--- config.mk ---
export PLATFORM = asap7
export DESIGN_NAME = tm1638_serial_xfer
export DESIGN_NICKNAME = d
export VERILOG_FILES = /design/src/rtl/tm1638_serial_xfer.sv
export SDC_FILE = /design/constraint.sdc
export NUM_CORES = 1
export LEC_CHECK = 0
export BUFFER_PORTS_ARGS = -buffer_cell BUFx4_ASAP7_75t_R
export CAP_MARGIN = 30
export CORE_UTILIZATION = 43
export CORNER = TC
export DETAILED_ROUTE_END_ITERATION = 10
export PLACE_DENSITY = 0.72
export SLEW_MARGIN = 20
export SYNTH_ARGS = -nofsm -noshare
export SYNTH_HDL_FRONTEND = slang
export SYNTH_SLANG_ARGS = --single-unit
export TNS_END_PERCENT = 5
--- constraint.sdc ---
# times in ps, capacitances in fF
create_clock -name i_Clk -period 820 [get_ports i_Clk]
set_clock_uncertainty 20 [all_clocks]
set_input_delay 82 -clock i_Clk [delete_from_list [all_inputs] [get_ports i_Clk]]
set_output_delay 82 -clock i_Clk [all_outputs]
set_load 5 [all_outputs]
--- src/rtl/tm1638_serial_xfer.sv ---
// TM1638 serial master: multi-word writes under one STB, optional key-scan read; a word starts SPI activity one clock after accept.
// o_Busy stays high from the clock after accept until the word (or read phase and STB recovery) completes; offers while busy are dropped.
module tm1638_serial_xfer #(
    parameter int CYCLES      = 4,
    parameter int DATA_BITS   = 8,
    parameter int RD_BYTES    = 4,
    parameter int TURN_CYCLES = 8
) (
    input  logic                          i_Clk,
    input  logic                          i_Rst_n,
    output logic                          o_Busy,
    input  logic                          i_Data_Ready,
    input  logic [DATA_BITS-1:0]          i_Data,
    input  logic                          i_Last,
    input  logic                          i_Read,
    output logic                          o_Rd_Valid,
    output logic [DATA_BITS-1:0]          o_Rd_Data,
    output logic [$clog2(RD_BYTES):0]     o_Rd_Index,
    output logic                          o_SPI_Stb,
    output logic                          o_SPI_Clk,
    output logic                          o_SPI_Dio,
    output logic                          o_SPI_Dio_Oe,
    input  logic                          i_SPI_Dio,
    output logic [2:0]                    o_Diag_State,
    output logic [$clog2(DATA_BITS):0]    o_Diag_Bit
);

    localparam int MAXC = (CYCLES > TURN_CYCLES) ? CYCLES : TURN_CYCLES;
    localparam int CW   = $clog2(MAXC + 1);
    localparam int BW   = $clog2(DATA_BITS) + 1;
    localparam int IW   = $clog2(RD_BYTES) + 1;

    localparam logic [CW-1:0] HALF_LAST = CW'(CYCLES - 1);
    localparam logic [CW-1:0] TURN_LAST = CW'(TURN_CYCLES - 1);
    localparam logic [BW-1:0] BIT_LAST  = BW'(DATA_BITS - 1);
    localparam logic [IW-1:0] WORD_LAST = IW'(RD_BYTES - 1);

    typedef enum logic [2:0] {
        S_IDLE, S_SETUP, S_SHIFT, S_GAP, S_TURN, S_READ, S_HOLD, S_RECOVER
    } state_t;

    state_t               state_q, state_d;
    logic [CW-1:0]        cnt_q, cnt_d;
    logic [BW-1:0]        bit_q, bit_d;
    logic                 phase_q, phase_d;   // 0 = SPI clock low half of the cell
    logic [DATA_BITS-1:0] tx_q, tx_d;
    logic                 last_q, last_d;
    logic                 read_q, read_d;
    logic [DATA_BITS-1:0] rx_q, rx_d;
    logic [IW-1:0]        word_q, word_d;
    logic                 rd_valid_q, rd_valid_d;
    logic [DATA_BITS-1:0] rd_data_q, rd_data_d;
    logic [IW-1:0]        rd_index_q, rd_index_d;
    logic                 accept;
    logic                 half_done;

    always_comb begin
        o_Busy    = !((state_q == S_IDLE) || (state_q == S_GAP));
        accept    = i_Data_Ready && !o_Busy;
        half_done = (cnt_q == HALF_LAST);

        state_d    = state_q;
        cnt_d      = cnt_q;
        bit_d      = bit_q;
        phase_d    = phase_q;
        tx_d       = tx_q;
        last_d     = last_q;
        read_d     = read_q;
        rx_d       = rx_q;
        word_d     = word_q;
        rd_valid_d = 1'b0;
        rd_data_d  = rd_data_q;
        rd_index_d = rd_index_q;

        case (state_q)
            S_IDLE, S_GAP: begin
                if (accept) begin
                    // From GAP the strobe is already low, so the setup phase is skipped.
                    state_d = (state_q == S_IDLE) ? S_SETUP : S_SHIFT;
                    cnt_d   = '0;
                    bit_d   = '0;
                    phase_d = 1'b0;
                    tx_d    = i_Data;
                    last_d  = i_Last | i_Read;
                    read_d  = i_Read;
                end
            end
            S_SETUP: begin
                if (half_done) begin
                    state_d = S_SHIFT;
                    cnt_d   = '0;
                    bit_d   = '0;
                    phase_d = 1'b0;
                end else begin
                    cnt_d = cnt_q + CW'(1);
                end
            end
            S_SHIFT: begin
                if (half_done) begin
                    cnt_d   = '0;
                    phase_d = !phase_q;
                    if (phase_q) begin
                        tx_d = tx_q >> 1;
                        if (bit_q == BIT_LAST) begin
                            bit_d   = '0;
                            state_d = read_q ? S_TURN : (last_q ? S_HOLD : S_GAP);
                        end else begin
                            bit_d = bit_q + BW'(1);
                        end
                    end
                end else begin
                    cnt_d = cnt_q + CW'(1);
                end
            end
            S_TURN: begin
                if (cnt_q == TURN_LAST) begin
                    state_d = S_READ;
                    cnt_d   = '0;
                    bit_d   = '0;
                    phase_d = 1'b0;
                    word_d  = '0;
                end else begin
                    cnt_d = cnt_q + CW'(1);
                end
            end
            S_READ: begin
                if (half_done) begin
                    cnt_d   = '0;
                    phase_d = !phase_q;
                    if (!phase_q) begin
                        // LSB arrives first, so shift in from the top.
                        rx_d                = rx_q >> 1;
                        rx_d[DATA_BITS-1]   = i_SPI_Dio;
                    end else if (bit_q == BIT_LAST) begin
                        bit_d      = '0;
                        rd_valid_d = 1'b1;
                        rd_data_d  = rx_q;
                        rd_index_d = word_q;
                        word_d     = word_q + IW'(1);
                        if (word_q == WORD_LAST) begin
                            state_d = S_HOLD;
                        end
                    end else begin
                        bit_d = bit_q + BW'(1);
                    end
                end else begin
                    cnt_d = cnt_q + CW'(1);
                end
            end
            S_HOLD, S_RECOVER: begin
                if (half_done) begin
                    state_d = (state_q == S_HOLD) ? S_RECOVER : S_IDLE;
                    cnt_d   = '0;
                end else begin
                    cnt_d = cnt_q + CW'(1);
                end
            end
            default: state_d = S_IDLE;
        endcase
    end

    always_comb begin
        o_SPI_Stb    = 1'b0;
        o_SPI_Clk    = 1'b1;
        o_SPI_Dio    = 1'b1;
        o_SPI_Dio_Oe = 1'b1;
        case (state_q)
            S_IDLE, S_RECOVER: o_SPI_Stb = 1'b1;
            S_SHIFT: begin
                o_SPI_Clk = phase_q;
                o_SPI_Dio = tx_q[0];
            end
            S_TURN:  o_SPI_Dio_Oe = 1'b0;
            S_READ: begin
                o_SPI_Dio_Oe = 1'b0;
                o_SPI_Clk    = phase_q;
            end
            default: ;
        endcase
    end

    always_ff @(posedge i_Clk or negedge i_Rst_n) begin
        if (!i_Rst_n) begin
            state_q    <= S_IDLE;
            cnt_q      <= '0;
            bit_q      <= '0;
            phase_q    <= 1'b0;
            tx_q       <= '0;
            last_q     <= 1'b0;
            read_q     <= 1'b0;
            rx_q       <= '0;
            word_q     <= '0;
            rd_valid_q <= 1'b0;
            rd_data_q  <= '0;
            rd_index_q <= '0;
        end else begin
            state_q    <= state_d;
            cnt_q      <= cnt_d;
            bit_q      <= bit_d;
            phase_q    <= phase_d;
            tx_q       <= tx_d;
            last_q     <= last_d;
            read_q     <= read_d;
            rx_q       <= rx_d;
            word_q     <= word_d;
            rd_valid_q <= rd_valid_d;
            rd_data_q  <= rd_data_d;
            rd_index_q <= rd_index_d;
        end
    end

    assign o_Rd_Valid   = rd_valid_q;
    assign o_Rd_Data    = rd_data_q;
    assign o_Rd_Index   = rd_index_q;
    assign o_Diag_State = state_q;
    assign o_Diag_Bit   = bit_q;

endmodule

--- asap7_excerpts/config.mk ---
# Some lines of asap7/config.mk
# The design's config.mk overrides what is set with ?=.
export DONT_USE_CELLS          = *x1p*_ASAP7* *xp*_ASAP7*
export DONT_USE_CELLS          += SDF* ICG*
export IO_PLACER_H             ?= M4
export IO_PLACER_V             ?= M5
export PLACE_DENSITY ?= 0.60
export MIN_ROUTING_LAYER       ?= M2
export MIN_CLK_ROUTING_LAYER   ?= M4
export MAX_ROUTING_LAYER       ?= M7
--- asap7_excerpts/tech.lef ---
# Some lines of asap7/lef/asap7_tech_1x_201209.lef
LAYER M2
  TYPE ROUTING ;
  DIRECTION HORIZONTAL ;
  WIDTH 0.018 ;
  PITCH 0.045 0.036 ;
END M2
LAYER M3
  TYPE ROUTING ;
  DIRECTION VERTICAL ;
  PITCH 0.036 ;
  WIDTH 0.018 ;
END M3
LAYER M4
  TYPE ROUTING ;
  DIRECTION HORIZONTAL ;
  PITCH 0.048 ;
  WIDTH 0.024 ;
END M4
LAYER M5
  TYPE ROUTING ;
  DIRECTION VERTICAL ;
  PITCH 0.048 ;
  WIDTH 0.024 ;
END M5
LAYER M6
  TYPE ROUTING ;
  DIRECTION HORIZONTAL ;
  PITCH 0.064 ;
  WIDTH 0.032 ;
END M6
LAYER M7
  TYPE ROUTING ;
  DIRECTION VERTICAL ;
  PITCH 0.064 ;
  WIDTH 0.032 ;
  TYPE ROUTING ;
  DIRECTION VERTICAL ;
END M7
# Some lines of asap7/lef/asap7sc7p5t_28_R_1x_220121a.lef
SITE asap7sc7p5t
  CLASS CORE ;
  SIZE 0.054 BY 0.270 ;
END asap7sc7p5t
--- asap7_excerpts/setRC.tcl ---
# Some lines of asap7/setRC.tcl
# Resistance in kohm and capacitance in fF, per um of wire. Final timing uses extracted values instead.
set_layer_rc -layer M2 -resistance 4.62311E-02 -capacitance 1.84542E-01
set_layer_rc -layer M3 -resistance 3.63251E-02 -capacitance 1.53955E-01
set_layer_rc -layer M4 -resistance 2.03083E-02 -capacitance 1.89434E-01
set_layer_rc -layer M5 -resistance 1.93005E-02 -capacitance 1.71593E-01
set_layer_rc -layer M6 -resistance 1.18619E-02 -capacitance 1.76146E-01
set_layer_rc -layer M7 -resistance 1.25311E-02 -capacitance 1.47030E-01
set_wire_rc -signal -resistance 3.23151E-02 -capacitance 1.73323E-01
set_wire_rc -clock -resistance 5.13971E-02 -capacitance 1.44549E-01
--- asap7_excerpts/cells.lib ---
/* An excerpt, not the whole library; the values are those that the flow read. Cells: for some kinds
   of gate, the type with the most total area after synthesis of the first run. Some cells of the
   worst setup path after layout of the first run are included. Some of that path's arcs have their
   delay table, in full. Further tables are examples, with their first few index points only. All
   files have the units and conditions of the first. Everything else is left out. */
/* asap7/lib/NLDM/asap7sc7p5t_AO_RVT_TT_nldm_211120.lib.gz */
library (asap7sc7p5t_AO_RVT_TT_nldm_211120) {
  delay_model : table_lookup;
  capacitive_load_unit (1,ff);
  leakage_power_unit : "1pW";
  time_unit : "1ps";
  voltage_unit : "1V";
  nom_temperature : 25;
  nom_voltage : 0.7;
  operating_conditions (PVT_0P7V_25C) {
    process : 1;
    temperature : 25;
    voltage : 0.7;
  }
  cell (AOI21x1_ASAP7_75t_R) {
    area : 0.11664;
    leakage_power () {
      value : 126.959;
    }
    pin (Y) {
      direction : output;
      function : "(!A1 * !B) + (!A2 * !B)";
    }
    pin (A1) {
      direction : input;
      capacitance : 1.11252;
      rise_capacitance : 1.09883;
      fall_capacitance : 1.11252;
    }
    pin (A2) {
      direction : input;
      capacitance : 0.963289;
      rise_capacitance : 0.963289;
      fall_capacitance : 0.962465;
    }
    pin (B) {
      direction : input;
      capacitance : 1.13437;
      rise_capacitance : 1.13437;
      fall_capacitance : 1.1324;
    }
  }
}
/* asap7/lib/NLDM/asap7sc7p5t_INVBUF_RVT_TT_nldm_220122.lib.gz */
library (asap7sc7p5t_INVBUF_RVT_TT_nldm_211120) {
  lu_table_template (delay_template_7x7_x1) {
    variable_1 : input_net_transition;
    variable_2 : total_output_net_capacitance;
  }
  cell (BUFx4_ASAP7_75t_R) {
    area : 0.10206;
    pin (Y) {
      direction : output;
      function : "A";
      timing () {
        related_pin : "A";
        timing_sense : positive_unate;
        timing_type : combinational;
        cell_fall (delay_template_7x7_x1) {
          index_1 ("5, 10, 20, 40, 80, 160, 320");
          index_2 ("2.88, 5.76, 11.52, 23.04, 46.08, 92.16, 184.32");
          values ( \
            "26.2343, 29.8807, 35.8191, 46.0612, 65.2762, 102.994, 178.149", \
            "27.8941, 31.5193, 37.4587, 47.7371, 66.9636, 104.715, 179.896", \
            "31.4725, 35.1102, 41.0524, 51.3385, 70.5737, 108.308, 183.491", \
            "38.9116, 42.5448, 48.4766, 58.6905, 77.8623, 115.406, 190.55", \
            "50.9699, 54.8296, 60.9802, 71.3553, 90.5755, 128.231, 203.381", \
            "67.451, 71.7564, 78.3801, 89.2315, 108.58, 146.122, 221.033", \
            "89.6679, 94.5543, 101.947, 113.531, 133.21, 170.792, 245.969" \
          );
        }
      }
    }
    pin (A) {
      direction : input;
      capacitance : 0.538751;
      rise_capacitance : 0.538751;
      fall_capacitance : 0.538594;
    }
  }
  cell (INVx3_ASAP7_75t_R) {
    area : 0.0729;
    pin (Y) {
      direction : output;
      function : "!A";
      timing () {
        related_pin : "A";
        timing_sense : negative_unate;
        timing_type : combinational;
        cell_rise (delay_template_7x7_x1) {
          index_1 ("5, 10, 20, 40, 80, 160, 320");
          index_2 ("1.44, 2.88, 5.76, 11.52, 23.04, 46.08, 92.16");
          values ( \
            "5.67439, 7.67368, 11.4875, 19.1466, 34.3457, 64.7798, 125.608", \
            "7.34111, 9.49277, 13.3293, 20.9663, 36.239, 66.6244, 127.381", \
            "9.74644, 12.6132, 17.0909, 24.6852, 39.9343, 70.3694, 131.102", \
            "12.9711, 17.0825, 23.2044, 32.3012, 47.6313, 77.7937, 138.528", \
            "17.4145, 23.0968, 31.5099, 44.1466, 62.6598, 93.1157, 153.597", \
            "23.4806, 31.1677, 43.0006, 60.4669, 86.3194, 123.729, 184.515", \
            "31.9777, 42.3692, 58.5089, 82.7628, 118.345, 170.344, 244.917" \
          );
        }
      }
    }
    pin (A) {
      direction : input;
      capacitance : 1.76686;
      rise_capacitance : 1.76574;
      fall_capacitance : 1.76686;
    }
  }
}
/* asap7/lib/NLDM/asap7sc7p5t_SEQ_RVT_TT_nldm_220123.lib */
library (asap7sc7p5t_SEQ_RVT_TT_nldm_220123) {
  power_lut_template (passive_power_template_7x1) {
    variable_1 : input_transition_time;
  }
  cell (DFFASRHQNx1_ASAP7_75t_R) {
    area : 0.37908;
    leakage_power () {
      value : 288.555;
    }
    pin (QN) {
      direction : output;
      function : "IQN";
    }
    pin (CLK) {
      direction : input;
      capacitance : 0.462899;
      rise_capacitance : 0.462899;
      fall_capacitance : 0.461096;
      internal_power () {
        when : "(!D * !RESETN * !SETN * !QN)";
        rise_power (passive_power_template_7x1) {
          index_1 ("5, 10");
          values ( \
            "0.267014, 0.264108" \
          );
        }
      }
    }
    pin (D) {
      direction : input;
      capacitance : 0.561679;
      rise_capacitance : 0.561679;
      fall_capacitance : 0.558755;
    }
    pin (RESETN) {
      direction : input;
      capacitance : 0.73979;
      rise_capacitance : 0.73979;
      fall_capacitance : 0.737324;
    }
    pin (SETN) {
      direction : input;
      capacitance : 1.07945;
      rise_capacitance : 1.07724;
      fall_capacitance : 1.07945;
    }
    ff (IQN,IQNN) {
      clear : "!SETN";
      clocked_on : "CLK";
      next_state : "!D";
      preset : "!RESETN";
    }
  }
}
/* asap7/lib/NLDM/asap7sc7p5t_SIMPLE_RVT_TT_nldm_211120.lib.gz */
library (asap7sc7p5t_SIMPLE_RVT_TT_nldm_211120) {
  lu_table_template (delay_template_7x7_x1) {
    variable_1 : input_net_transition;
    variable_2 : total_output_net_capacitance;
  }
  power_lut_template (power_template_7x7_x1) {
    variable_1 : input_transition_time;
    variable_2 : total_output_net_capacitance;
  }
  cell (AND3x1_ASAP7_75t_R) {
    area : 0.08748;
    pin (Y) {
      direction : output;
      function : "(A * B * C)";
      timing () {
        related_pin : "A";
        timing_sense : positive_unate;
        timing_type : combinational;
        cell_rise (delay_template_7x7_x1) {
          index_1 ("5, 10, 20, 40, 80, 160, 320");
          index_2 ("0.72, 1.44, 2.88, 5.76, 11.52, 23.04, 46.08");
          values ( \
            "21.9032, 25.6856, 32.1542, 43.9193, 66.7778, 112.209, 202.934", \
            "23.199, 27.0287, 33.423, 45.264, 68.1175, 113.545, 204.27", \
            "26.0651, 29.7847, 36.242, 48.0587, 70.9473, 116.391, 207.117", \
            "30.938, 34.7693, 41.3084, 53.1461, 75.9972, 121.454, 212.187", \
            "37.527, 41.366, 47.9587, 60.032, 83.1851, 128.678, 219.423", \
            "46.8281, 50.8046, 57.4809, 69.4922, 92.6312, 138.593, 229.408", \
            "59.5596, 63.9331, 70.9588, 83.0421, 106.127, 151.84, 243.007" \
          );
        }
      }
    }
    pin (A) {
      direction : input;
      capacitance : 0.589755;
      rise_capacitance : 0.589102;
      fall_capacitance : 0.589755;
    }
    pin (B) {
      direction : input;
      capacitance : 0.553015;
      rise_capacitance : 0.553015;
      fall_capacitance : 0.541101;
    }
    pin (C) {
      direction : input;
      capacitance : 0.55229;
      rise_capacitance : 0.55229;
      fall_capacitance : 0.539277;
    }
  }
  cell (NAND2x1_ASAP7_75t_R) {
    area : 0.08748;
    leakage_power () {
      value : 91.2355;
    }
    pin (Y) {
      direction : output;
      function : "(!A) + (!B)";
      internal_power () {
        related_pin : "B";
        rise_power (power_template_7x7_x1) {
          index_1 ("5, 10, 20");
          index_2 ("0.72, 1.44");
          values ( \
            "0.193895, 0.201608", \
            "0.186267, 0.19231", \
            "0.178721, 0.183319" \
          );
        }
      }
    }
    pin (A) {
      direction : input;
      capacitance : 0.990183;
      rise_capacitance : 0.990183;
      fall_capacitance : 0.953971;
    }
    pin (B) {
      direction : input;
      capacitance : 0.990331;
      rise_capacitance : 0.988843;
      fall_capacitance : 0.990331;
    }
  }
}
## Yosys cells after proc, flatten, opt, wreduce, memory -nomap -nowiden

Cells that the tools add are included.

| word-level totals | value |
|---|---|
| bits of input ports | 14 |
| memory bits (read-only) | 0 |
| flip-flop bits (word level) | 45 |
| logic and storage cells | 111 |
| output and inout port bits | 24 |
| bits in latches | 0 |
| memories | 0 |
| RAM bits | 0 |

| cells by class | value |
|---|---|
| order comparisons | 0 |
| divide/modulo/power cells | 0 |
| shift operators | 0 |
| $mul | 0 |
| equal/unequal tests | 24 |
| reduce and logical (&&, ||, !) cells | 22 |
| bitwise logic cells | 2 |
| multiplexer cells | 48 |
| add/sub/neg operators | 3 |

Operators by type and width:

| kind | number |
|---|---|
| 3-bit two-way mux | 18 |
| 4-bit two-way mux | 8 |
| 8-bit two-way mux | 3 |
| 2-bit inequality test (second input constant) | 11 |
| 3-bit case mux with 6 select lines | 1 |
| 4-bit case mux with 4 select lines | 1 |
| 8-bit case mux with 2 select lines | 1 |
| 3-bit == test (second input constant) | 4 |
| 1-bit two-way mux | 12 |
| 4-bit case mux with 3 select lines | 1 |
| 11-bit AND reduction | 1 |
| 5-bit AND reduction | 2 |
| 2-bit OR reduction | 5 |
| 3-bit by 2-bit == test with 1-bit output (second input constant) | 3 |
| 4-bit by 1-bit adder with 4-bit output (second input constant) | 2 |
| 4-bit by 3-bit == test with 1-bit output (second input constant) | 2 |
| 4-bit AND reduction | 2 |
| 3-bit case mux with 2 select lines | 1 |
| 6-bit AND reduction | 1 |
| 5-bit OR reduction | 1 |
| 4-bit by 2-bit == test with 1-bit output (second input constant) | 1 |
| 2-bit by 1-bit inequality test with 1-bit output (second input constant) | 2 |
| 1-bit case mux with 4 select lines | 1 |
| 2-bit nonzero test | 2 |
| other kinds (12) | 13 |

## Logic depth before layout (Yosys ltp)

Gate-level depths: netlist of the first run.

| logic depth | value |
|---|---|
| depth in word-level cells | 6 |
| mapped depth | 8 |
| mapped depth without buffers | 6 |

## Least setup slack after synthesis of the first run

OpenSTA, ideal clock, no wires.

| path | value |
|---|---|
| path kind | reg-to-output |
| start point | reg state_q[0] (netlist: o_Diag_State[0]) |
| end point | out o_SPI_Clk |
| cell stages (with the launch flop) | 6 |
| path buffers | 1 |
| required time | 718.0 ps |
| data arrival time | 223.6 ps |
| setup slack | 494.4 ps |
| path through | DFFASRHQNx1 -> INVx3 -> AND3x1 -> BUFx2 -> OA21x2 -> INVx1 |

| between the ends | value |
|---|---|
| word-level cells in the longest chain between the ends | 3 |

Ends and longest elaborated chain:

| what | line | text |
|---|---|---|
| start, declared | 42 | `state_t state_q, state_d;` |
| start signal, assigned | 197 | `state_q <= state_d;` |
| 3-bit == test / 3-bit by 2-bit == test with 1-bit output (equally long branches) | 167 | `case (state_q)` |
| 2-bit OR reduction (no line) (*) | n/a |  |
| 1-bit two-way mux (*) | 167 |  |
| end, declared | 20 | `output logic o_SPI_Clk,` |

Mark *: on every way between the ends. The rest lies on a longest branch, timed or not.

## Final worst setup path of the first run

Same ends and word-level chain as after synthesis.

## Cells and area after synthesis of the first run, for the excerpt's cell types

Cells by type:

| cell | number | total area (µm²) |
|---|---|---|
| DFFASRHQNx1 | 45 | 17.059 |
| NAND2x1 | 32 | 2.799 |
| AOI21x1 | 20 | 2.333 |
| AND3x1 | 6 | 0.525 |
| INVx3 | 1 | 0.073 |
| other types (26) | 143 | 13.428 |
| total | 247 | 36.217 |

## Cell delays on the worst setup path of the routed design of the first run

With extracted wires. A load is pins plus wire; the timer also models wire resistance, so a delay can differ from the table's value at that load.

| start of the path | value |
|---|---|
| path kind | reg-to-output |
| launch clock arrival | 56.7 ps |

Arc by arc:

| cell | pins | edges | wire delay to the input (ps) | input transition (ps) | fanout | load capacitance (fF) | cell delay (ps) | arrival at the output (ps) |
|---|---|---|---|---|---|---|---|---|
| DFFASRHQNx1 | CLK -> QN | rise -> fall | 0.0 | 42.9 | 14 | 12.31 | 115.8 | 172.5 |
| INVx3 | A -> Y | fall -> rise | 1.1 | 101.8 | 7 | 4.76 | 31.0 | 204.7 |
| AND3x1 | A -> Y | rise -> rise | 0.8 | 39.0 | 8 | 7.69 | 60.0 | 265.5 |
| OA21x2 | A2 -> Y | rise -> rise | 0.6 | 76.3 | 5 | 4.00 | 43.0 | 309.1 |
| INVx1 | A -> Y | rise -> fall | 0.3 | 24.8 | 1 | 0.61 | 10.3 | 319.8 |
| BUFx4 | A -> Y | fall -> fall | 0.0 | 10.5 | 1 | 5.19 | 30.7 | 350.5 |

| at the end point | value |
|---|---|
| data arrival time | 351.1 ps |
| required time | 718.0 ps |
| setup slack | 366.9 ps |

==> metrics, run 1 <==
status=complete, no violations; Worst setup SP type=register; final layout net count=338; GRT Util Overall=6.29%; Mapped Cells=247; H-tree depth=2; vias in the first global route=2318; final slew viol count=0; fin crit period=453 ps; Clk pin slew, worst setup/hold paths=44 ps; WL/cell=1.56 um; Vias=2463; die area=125 um2; Hold/Removal Path Class=input pin to async pin; Sinks on Clock Net=45; cts hold-fix bufs=0; global-route wire length before repair=approximately 1.0 mm; post-DP HPWL=455 um; Layout area overhead=19.8%; GPL Wtd Cong=0.539; cell row count=33; 1st-iter DRT viols=55; Max VDD drop=0.509 mV; CTS Buf Count=5; Die H=11.2 um; endpoints failing setup=0; vias per cell=6.30; Worst-Skew Late Latency=58 ps; Die Width=11.2 um; synthesized flop and latch total=45; Initial Util=44.5%; Antenna Nets Post-Route=0; crit path DAT=351 ps; Critical Path Fanout Max=14; reg2reg path depth=5; CP Data Required Time=a little over 700 ps; largest net degree at the start of global routing=46; port bufs=37; DR DRC count=0; WS Path Type=register to primary output; Mean Syn Cell Area=approximately 0.15 um2; CTS tree=built; global route overflow=0; router iterations before antenna repair=3; Yosys warnings=1; worst slew pin tran=~190 ps; Synth cell types=31; final worst-path cycle share=55.3%; endpoints failing hold=0; fraction of layout cells with a size suffix above 1=30.5%; Tot Pwr=0.0000803 W; num ports=38; CP endpoint kind=primary output; RSZ-0062 raised after global routing=no; Total Wirelength=611 um; Total Negative Setup Slacks=0 ps; clock buffer depth=2; max cap viols=0; mapped cell area=about 36 um2; Post CTS Setup Buffer Count=0; CTS resizes=0; Clock Tree Root=BUFx2; core box area=81.3 um2; Ant. Diodes=0; PD cells=1850 nW/um2; relative slew slack=about two fifths; post-synthesis sequential area ratio=47.1%; Pleak=37.5 nW; fin util=53.3%; maximum clock frequency=2210 MHz
-- through the flow --
stage / worst slack [ps] / hold WS, ps / area (um2) / cells
2_1_floorplan: 494 / 33.6 / 38.1 / 291
3_3_place_gp: 437 / 36.3 / 42.7 / 383
3_5_place_dp: 433 / 37.3 / 42.7 / 383
4_1_cts: 368 / 17.6 / 43.4 / 391
5_1_grt: 354 / 17.2 / 43.4 / 391
6_report: 367 / 16.6 / 43.4 / 391
-- cell families (layout without fill, tap and decap cells) --
family	count (synthesis)	after routing	share of synthesized area, %
xor+xnor	1	1	0.443
compound gates	74	74	23.7
buf+inv	39	73	6.68
simple gates	87	87	22.0
other cells	1	45	0.121
flops	45	45	47.1
-- synth_stat cells --
cell,count,area (um2)
OR3x1,15,1.31
TIEHIx1,1,0.0437
OR2x2,4,0.350
AND3x1,6,0.525
OR4x1,5,0.510
OAI22x1,2,0.292
INVx2,1,0.0583
XOR2x2,1,0.160
NOR3x1,3,0.481
INVx5,1,0.102
BUFx4f,1,0.117
INVx3,1,0.0729
NOR2x1,5,0.437
AOI22x1,2,0.292
OA31x2,3,0.656
AO21x1,9,0.787
AOI21x1,20,2.33
NAND2x1,32,2.80
DFFASRHQNx1,45,17.1
OA222x2,1,0.175
BUFx6f,3,0.437
AND4x1,2,0.204
AO32x1,4,0.467
OR5x1,1,0.117
OA211x2,9,1.05
AND2x2,14,1.22
OAI21x1,5,0.583
BUFx2,5,0.365
BUFx3,2,0.175
OA21x2,19,1.94
INVx1,25,1.09
-- layout by cell type (no fill, tap or decap), drive strengths merged, types with 2 or more instances in the layout --
master and n:
OR3 15, AND2 14, NOR2 5, INV 31, DFFASRHQN 45, OR2 4, OR4 5, AOI22 2
OAI21 5, OA211 9, OA31 3, AO21 9, OAI22 2, AND4 2, OA21 19, NAND2 32
BUF 42, TIEHI 45, NOR3 3, AOI21 20, AND3 6, AO32 4
-- metal layers --
layer	track usage (%)	wire length, um
M7	0	0
M6	0	0
M5	2.26	21
M4	2.53	58
M3	12.0	294
M2	14.1	236
-- cell type report --
type                            count  area, um2
Tie cell                           45       1.97
Sequential cell                    45       17.1
Inverter                           28       1.33
Timing Repair Buffer               37       3.78
Clock inverter                      3      0.262
Tap cell                           66       1.92
Fill cell                         447       37.9
Multi-Input combinational cell    162       16.7
Clock buffer                        5      0.365
-- critical path, cell delays in order (launching register included) --
cell         delay, ps
DFFASRHQNx1        116
INVx3               31
AND3x1              60
OA21x2              43
INVx1               10
BUFx4               31
-- path summary, 6_finish.rpt --
path                                      start              end  slack, ps
max in group asynchronous               i_Rst_n  o_Diag_State[0]        732
worst max-delay path            o_Diag_State[0]        o_SPI_Clk        367
worst min-delay path                    i_Rst_n    o_Rd_Index[0]         17
worst min register to register          tx_q[6]          tx_q[6]         35
min in group i_Clk                    i_SPI_Dio          rx_q[7]         23
worst max register to register  o_Diag_State[0]    o_Diag_Bit[2]        427
-- state kept, by name (all words and copies together), names as in the netlist --
name / flops
last_q: 1
o_Diag_State: 3
rx_q: 8
o_Rd_Valid: 1
o_Rd_Data: 8
cnt_q: 4
o_Diag_Bit: 4
read_q: 1
tx_q: 8
phase_q: 1
word_q: 3
o_Rd_Index: 3
-- power by group --
| group | switching, W | total, W | internal (W) |
|---|---|---|---|
| clock | 0.0000227 | 0.0000309 | 0.00000819 |
| sequential | 0.000000629 | 0.0000437 | 0.0000431 |
| combinational | 0.00000350 | 0.00000563 | 0.00000210 |
Power figures use the tool's default switching activity.
==> run 2: changes to the inputs <==
- clock period: 820 -> 420 ps (I/O delays scaled with it)
==> run 2 against run 1 <==
- routed wire length is 0.16% higher
- worst setup slack worse by 350 ps
- sequential share of layout area is 0.70 points lower
- global-route usage is 0.20 points higher
- critical endpoint unchanged
- largest cell class unchanged
- largest power group unchanged
- highest routed layer unchanged
==> metrics, run 2 (synthesis results as in run 1) <==
Pleak=38.7 nW; hold path cells=3; Clock Tree Root=BUFx2; cells along the critical path=INVx5 > AND3x1 > OA21x2 > INVx1 > BUFx4; Worst-Skew Late Latency=57 ps; Worst path slowest cell=DFFASRHQNx1; critical path depth in cells=5; router iterations before antenna repair=3; Critical Path Fanout Max=14; crit path DAT=345 ps; global route overflow=0; hold_ws=3.74 ps; CP endpoint kind=primary output; PD cells=3700 nW/um2; clock buffer depth=2; GRT Util Overall=under 10%; most frequent cells in the layout=DFFASRHQNx1, TIEHIx1, BUFx4, NAND2x1, INVx1; relative slew slack=39.9%; Clk pin slew, worst setup/hold paths=~43 ps; worst slew pin tran=192 ps; pre-CTS setup slack=84.3 ps; die area=125 um2; DR DRC count=0; final slew viol count=0; Antenna Nets Post-Route=0; endpoints failing setup=0; reg2reg path depth=6; CTS Buf Count=5; Total Wirelength=612 um; Layout area overhead=21.9%; RSZ-0062 raised after global routing=no; CTS resizes=0; Die H=between 10 and 15 um; Max VDD drop=around 1.9 mV; endpoints failing hold=0; final layout net count=between 300 and 400; GPL Wtd Cong=0.526; WS Path Type=register to primary output; post-DP HPWL=~460 um; fin crit period=407 ps; CTS tree=built; CP top delay family=flip-flops; Hold/Removal Path Class=input pin to register; port bufs=37; largest net degree at the start of global routing=46; Sinks on Clock Net=45; cell row count=33; H-tree depth=2; max cap viols=0; CP max stage delay=108 ps; Vias=2477; num ports=38; CP Data Required Time=358 ps; vias per cell=6.19; Worst setup SP type=register; Total Negative Setup Slacks=0 ps; placed cell areas=around 43 um2; worst setup margin=approximately 13 ps; maximum clock frequency=2460 MHz; fin area=44.2 um2; Ant. Diodes=0; final worst-path cycle share=96.9%; CP bufs+invs=3; core box area=81.3 um2; fraction of layout cells with a size suffix above 1=32.3%; 1st-iter DRT viols=73; Initial Util=between 40% and 50%; WL/cell=about 1.5 um; global-route wire length before repair=1.06 mm; status=complete, no violations; vias in the first global route=2361; Die Width=11.2 um
==> run 2: path summary, 6_finish.rpt <==
path / slack, ps / from / to
max: 13 / o_Diag_State[2] / o_SPI_Clk
min: 4 / i_Read / read_q
max reg2reg: 78 / o_Diag_State[2] / tx_q[2]
min reg2reg: 34 / o_Diag_Bit[3] / o_Diag_Bit[3]
max in group asynchronous: 305 / i_Rst_n / cnt_q[2]
min in group asynchronous: 35 / i_Rst_n / o_Rd_Index[2]
==> run 2: where the power goes <==
part	switching, W	total (W)	internal [W]	leakage, nW
clock network	0.0000419	0.0000660	0.0000241	0.801
registers	0.00000122	0.0000854	0.0000842	7.42
logic	0.00000701	0.0000118	0.00000479	30.4
==> run 2: area by class of cell <==
class | count | area, um2
Sequential cell | 45 | 17.1
Tie cell | 45 | 1.97
Fill cell | 445 | 37.1
Clock buffer | 6 | 0.569
Tap cell | 66 | 1.92
Timing Repair Buffer | 46 | 4.48
Inverter | 28 | 1.33
Clock inverter | 2 | 0.146
Multi-Input combinational cell | 162 | 16.7
==> run 2: worst reg2reg max path, delay by kind of cell, from the launching register on <==
family | cells | stage delay, ps
simple gates | 3 | 109
compound gates | 1 | 19
flops | 1 | 108
buf+inv | 2 | 68
==> run 2: per-stage QoR <==
stage	util, %	power, W	cells
after global placement	52.9	0.0000995	386
after CTS	54.2	0.000164	399
after detailed placement	52.9	0.0000996	386
final	54.3	0.000163	400
after floorplan	-	0.0000933	291
after global routing	54.3	0.000169	400
==> run 2: metal layers <==
layer	routed length [um]	global-route usage, %
M2	234	14.5
M3	307	12.7
M4	51	2.60
M5	19	2.09
M6	0	0
M7	0	0
==> run 2: repair_timing <==
item	CTS	global route
endpoints found under the hold margin	48	1
hold buffers	5	1
endpoints found under the setup margin	0	0
setup buffers	0	0
==> run 3: changes to the inputs <==
- REMOVE_ABC_BUFFERS: unset -> 1
==> run 3 against run 2 <==
- non-clock buffer count up 3
- fmax up 4.9%
- via count down 0.12%
- die area is the same
- sequential cell count did not move
- largest power group unchanged
- critical path depth unchanged
- core utilization rose by 0.29 points
- critical path type unchanged
==> metrics, run 3 (synthesis results as in run 1) <==
fin crit period=388 ps; Ant. Diodes=0; most frequent cells in the layout=DFFASRHQNx1, TIEHIx1, BUFx4, NAND2x1, INVx1; WL/cell=1.45 um; num ports=38; H-tree depth=2; FF-to-FF End=tx_q[2]; final worst-path cycle share=92.3%; vias in the first global route=around 2.2k; Vias=2474; Clock power frac=38.3%; post-DP HPWL=448 um; Worst path slowest cell=DFFASRHQNx1; status=complete, no violations; CTS Buf Count=5; GRT Util Overall=6.08%; fin util=54.6%; Total Wirelength=583 um; Seq pwr share=a little over half; 1st-iter DRT viols=87; Clock Tree Root=BUFx2; crit path DAT=roughly 330 ps; largest net degree at the start of global routing=46; Sinks on Clock Net=45; fill count=439; R2R Path Start=o_Diag_State[0]; global-route wire length before repair=999 um; reg2reg path depth=6; router iterations before antenna repair=3; GPL Wtd Cong=0.508; core box area=81.3 um2; global route overflow=0; Antenna Nets Post-Route=0; die area=125 um2; Sw Share=33.3%; Hold/Removal Path Class=input pin to register; Layout area overhead=22.6%; vias per cell=roughly 6.1; cell row count=33; cells along the critical path=INVx2 > AND3x1 > OA21x2 > INVx1 > BUFx4; PD cells=roughly 3500 nW/um2; final slew viol count=0; Total Negative Setup Slacks=0 ps; P_int=0.000105 W; Worst Hold End=rx_q[7]; CP Data Required Time=roughly 360 ps; worst slew pin tran=around 200 ps; DR DRC count=0; hold path cells=3; CP bufs+invs=3; endpoints failing hold=0; WS Path Type=register to primary output; Worst-Skew Late Latency=58 ps; fin area=44.4 um2; Clk pin slew, worst setup/hold paths=45 ps; Max VDD drop=1.11 mV; CP endpoint kind=primary output; max cap viols=0; fraction of layout cells with a size suffix above 1=32.9%; RSZ-0062 raised after global routing=no; endpoints failing setup=0; placed cell areas=around 43 um2; r2r setup slk=84 ps; CTS tree=built; sw power=around 0.000052 W; Worst setup SP type=register; Die H=approximately 11 um; CP top delay family=flip-flops; clock buffer depth=2; Die Width=11.2 um; maximum clock frequency=2580 MHz; relative slew slack=38.4%; Pleak=roughly 40 nW; CP max stage delay=105 ps; Critical Path Fanout Max=11; Initial Util=between 40% and 50%; port bufs=37; Comb pwr share=7.5%; hold path start=i_SPI_Dio; final layout net count=between 300 and 400
run 3: changes by cell type in the layout (fill, tap and decap cells not counted):
cell    change
BUFx10      -1
BUFx3       +2
BUFx6f      +1
INVx6       +1
run 3: worst max path at each step:
stage | start | to | depth (start not counted)
finish | o_Diag_State[1] | o_SPI_Clk | 5
global route | o_Diag_State[1] | o_SPI_Clk | 5
CTS | o_Diag_State[0] | o_SPI_Clk | 5
detailed placement | o_Diag_State[0] | tx_q[6] | 6
global placement | o_Diag_State[0] | o_SPI_Clk | 5
floorplan | o_Diag_State[0] | o_Diag_Bit[2] | 5
run 3: layout make-up:
cell class | count | area [um2] | share of cell area (%)
Clock buffer | 5 | 0.365 | 0.821
Clock inverter | 3 | 0.262 | 0.591
Inverter | 28 | 1.33 | 2.99
Multi-Input combinational cell | 162 | 16.7 | 37.6
Sequential cell | 45 | 17.1 | 38.4
Tap cell | 66 | 1.92 | 4.33
Tie cell | 45 | 1.97 | 4.43
Timing Repair Buffer | 49 | 4.80 | 10.8
run 3: what timing repair did:
item | in CTS | in global routing
setup buffers | 0 | 4
endpoints found under the hold margin | 48 | 1
endpoints found under the setup margin | 0 | 1
hold buffers | 5 | 1
gates resized for setup | 0 | 0
run 3: stage by stage:
stage          power [W]  hold WS (ps)  setup WS, ps  instances
2_1_floorplan  0.0000933         0.837          40.3        280
3_3_place_gp   0.0000994          35.9          86.1        385
3_5_place_dp   0.0000995          35.6          81.4        385
4_1_cts         0.000158          1.64          11.3        398
5_1_grt         0.000163         0.609          18.6        403
6_report        0.000157          2.66          32.1        403
run 3: power groups by stage:
stage / Combinational [W] / Sequential (W) / Clock (W)
finish: 0.0000118 / 0.0000853 / 0.0000603
global route: 0.0000127 / 0.0000855 / 0.0000644
CTS: 0.0000116 / 0.0000854 / 0.0000614
detailed placement: 0.0000109 / 0.0000887 / 0
global placement: 0.0000108 / 0.0000886 / 0
floorplan: 0.00000476 / 0.0000885 / 0
run 3: routing by layer:
| layer | wire length [um] | part of all wire [%] | track usage [%] |
|---|---|---|---|
| M3 | 280 | 48 | 11.6 |
| M4 | 59 | 10 | 2.79 |
| M7 | 0 | 0 | 0 |
| M2 | 230 | 39 | 13.9 |
| M5 | 14 | 2.4 | 1.58 |
| M6 | 0 | 0 | 0 |
run 3: worst reg2reg max path: cells and delay by family, from the launching register on:
kind | cells | stage delay, ps
AO/OA/AOI/OAI | 3 | 110
XOR/XNOR | 1 | 40
buffers and inverters | 1 | 40
flip-flops | 1 | 93
AND/OR/NAND/NOR | 1 | 16
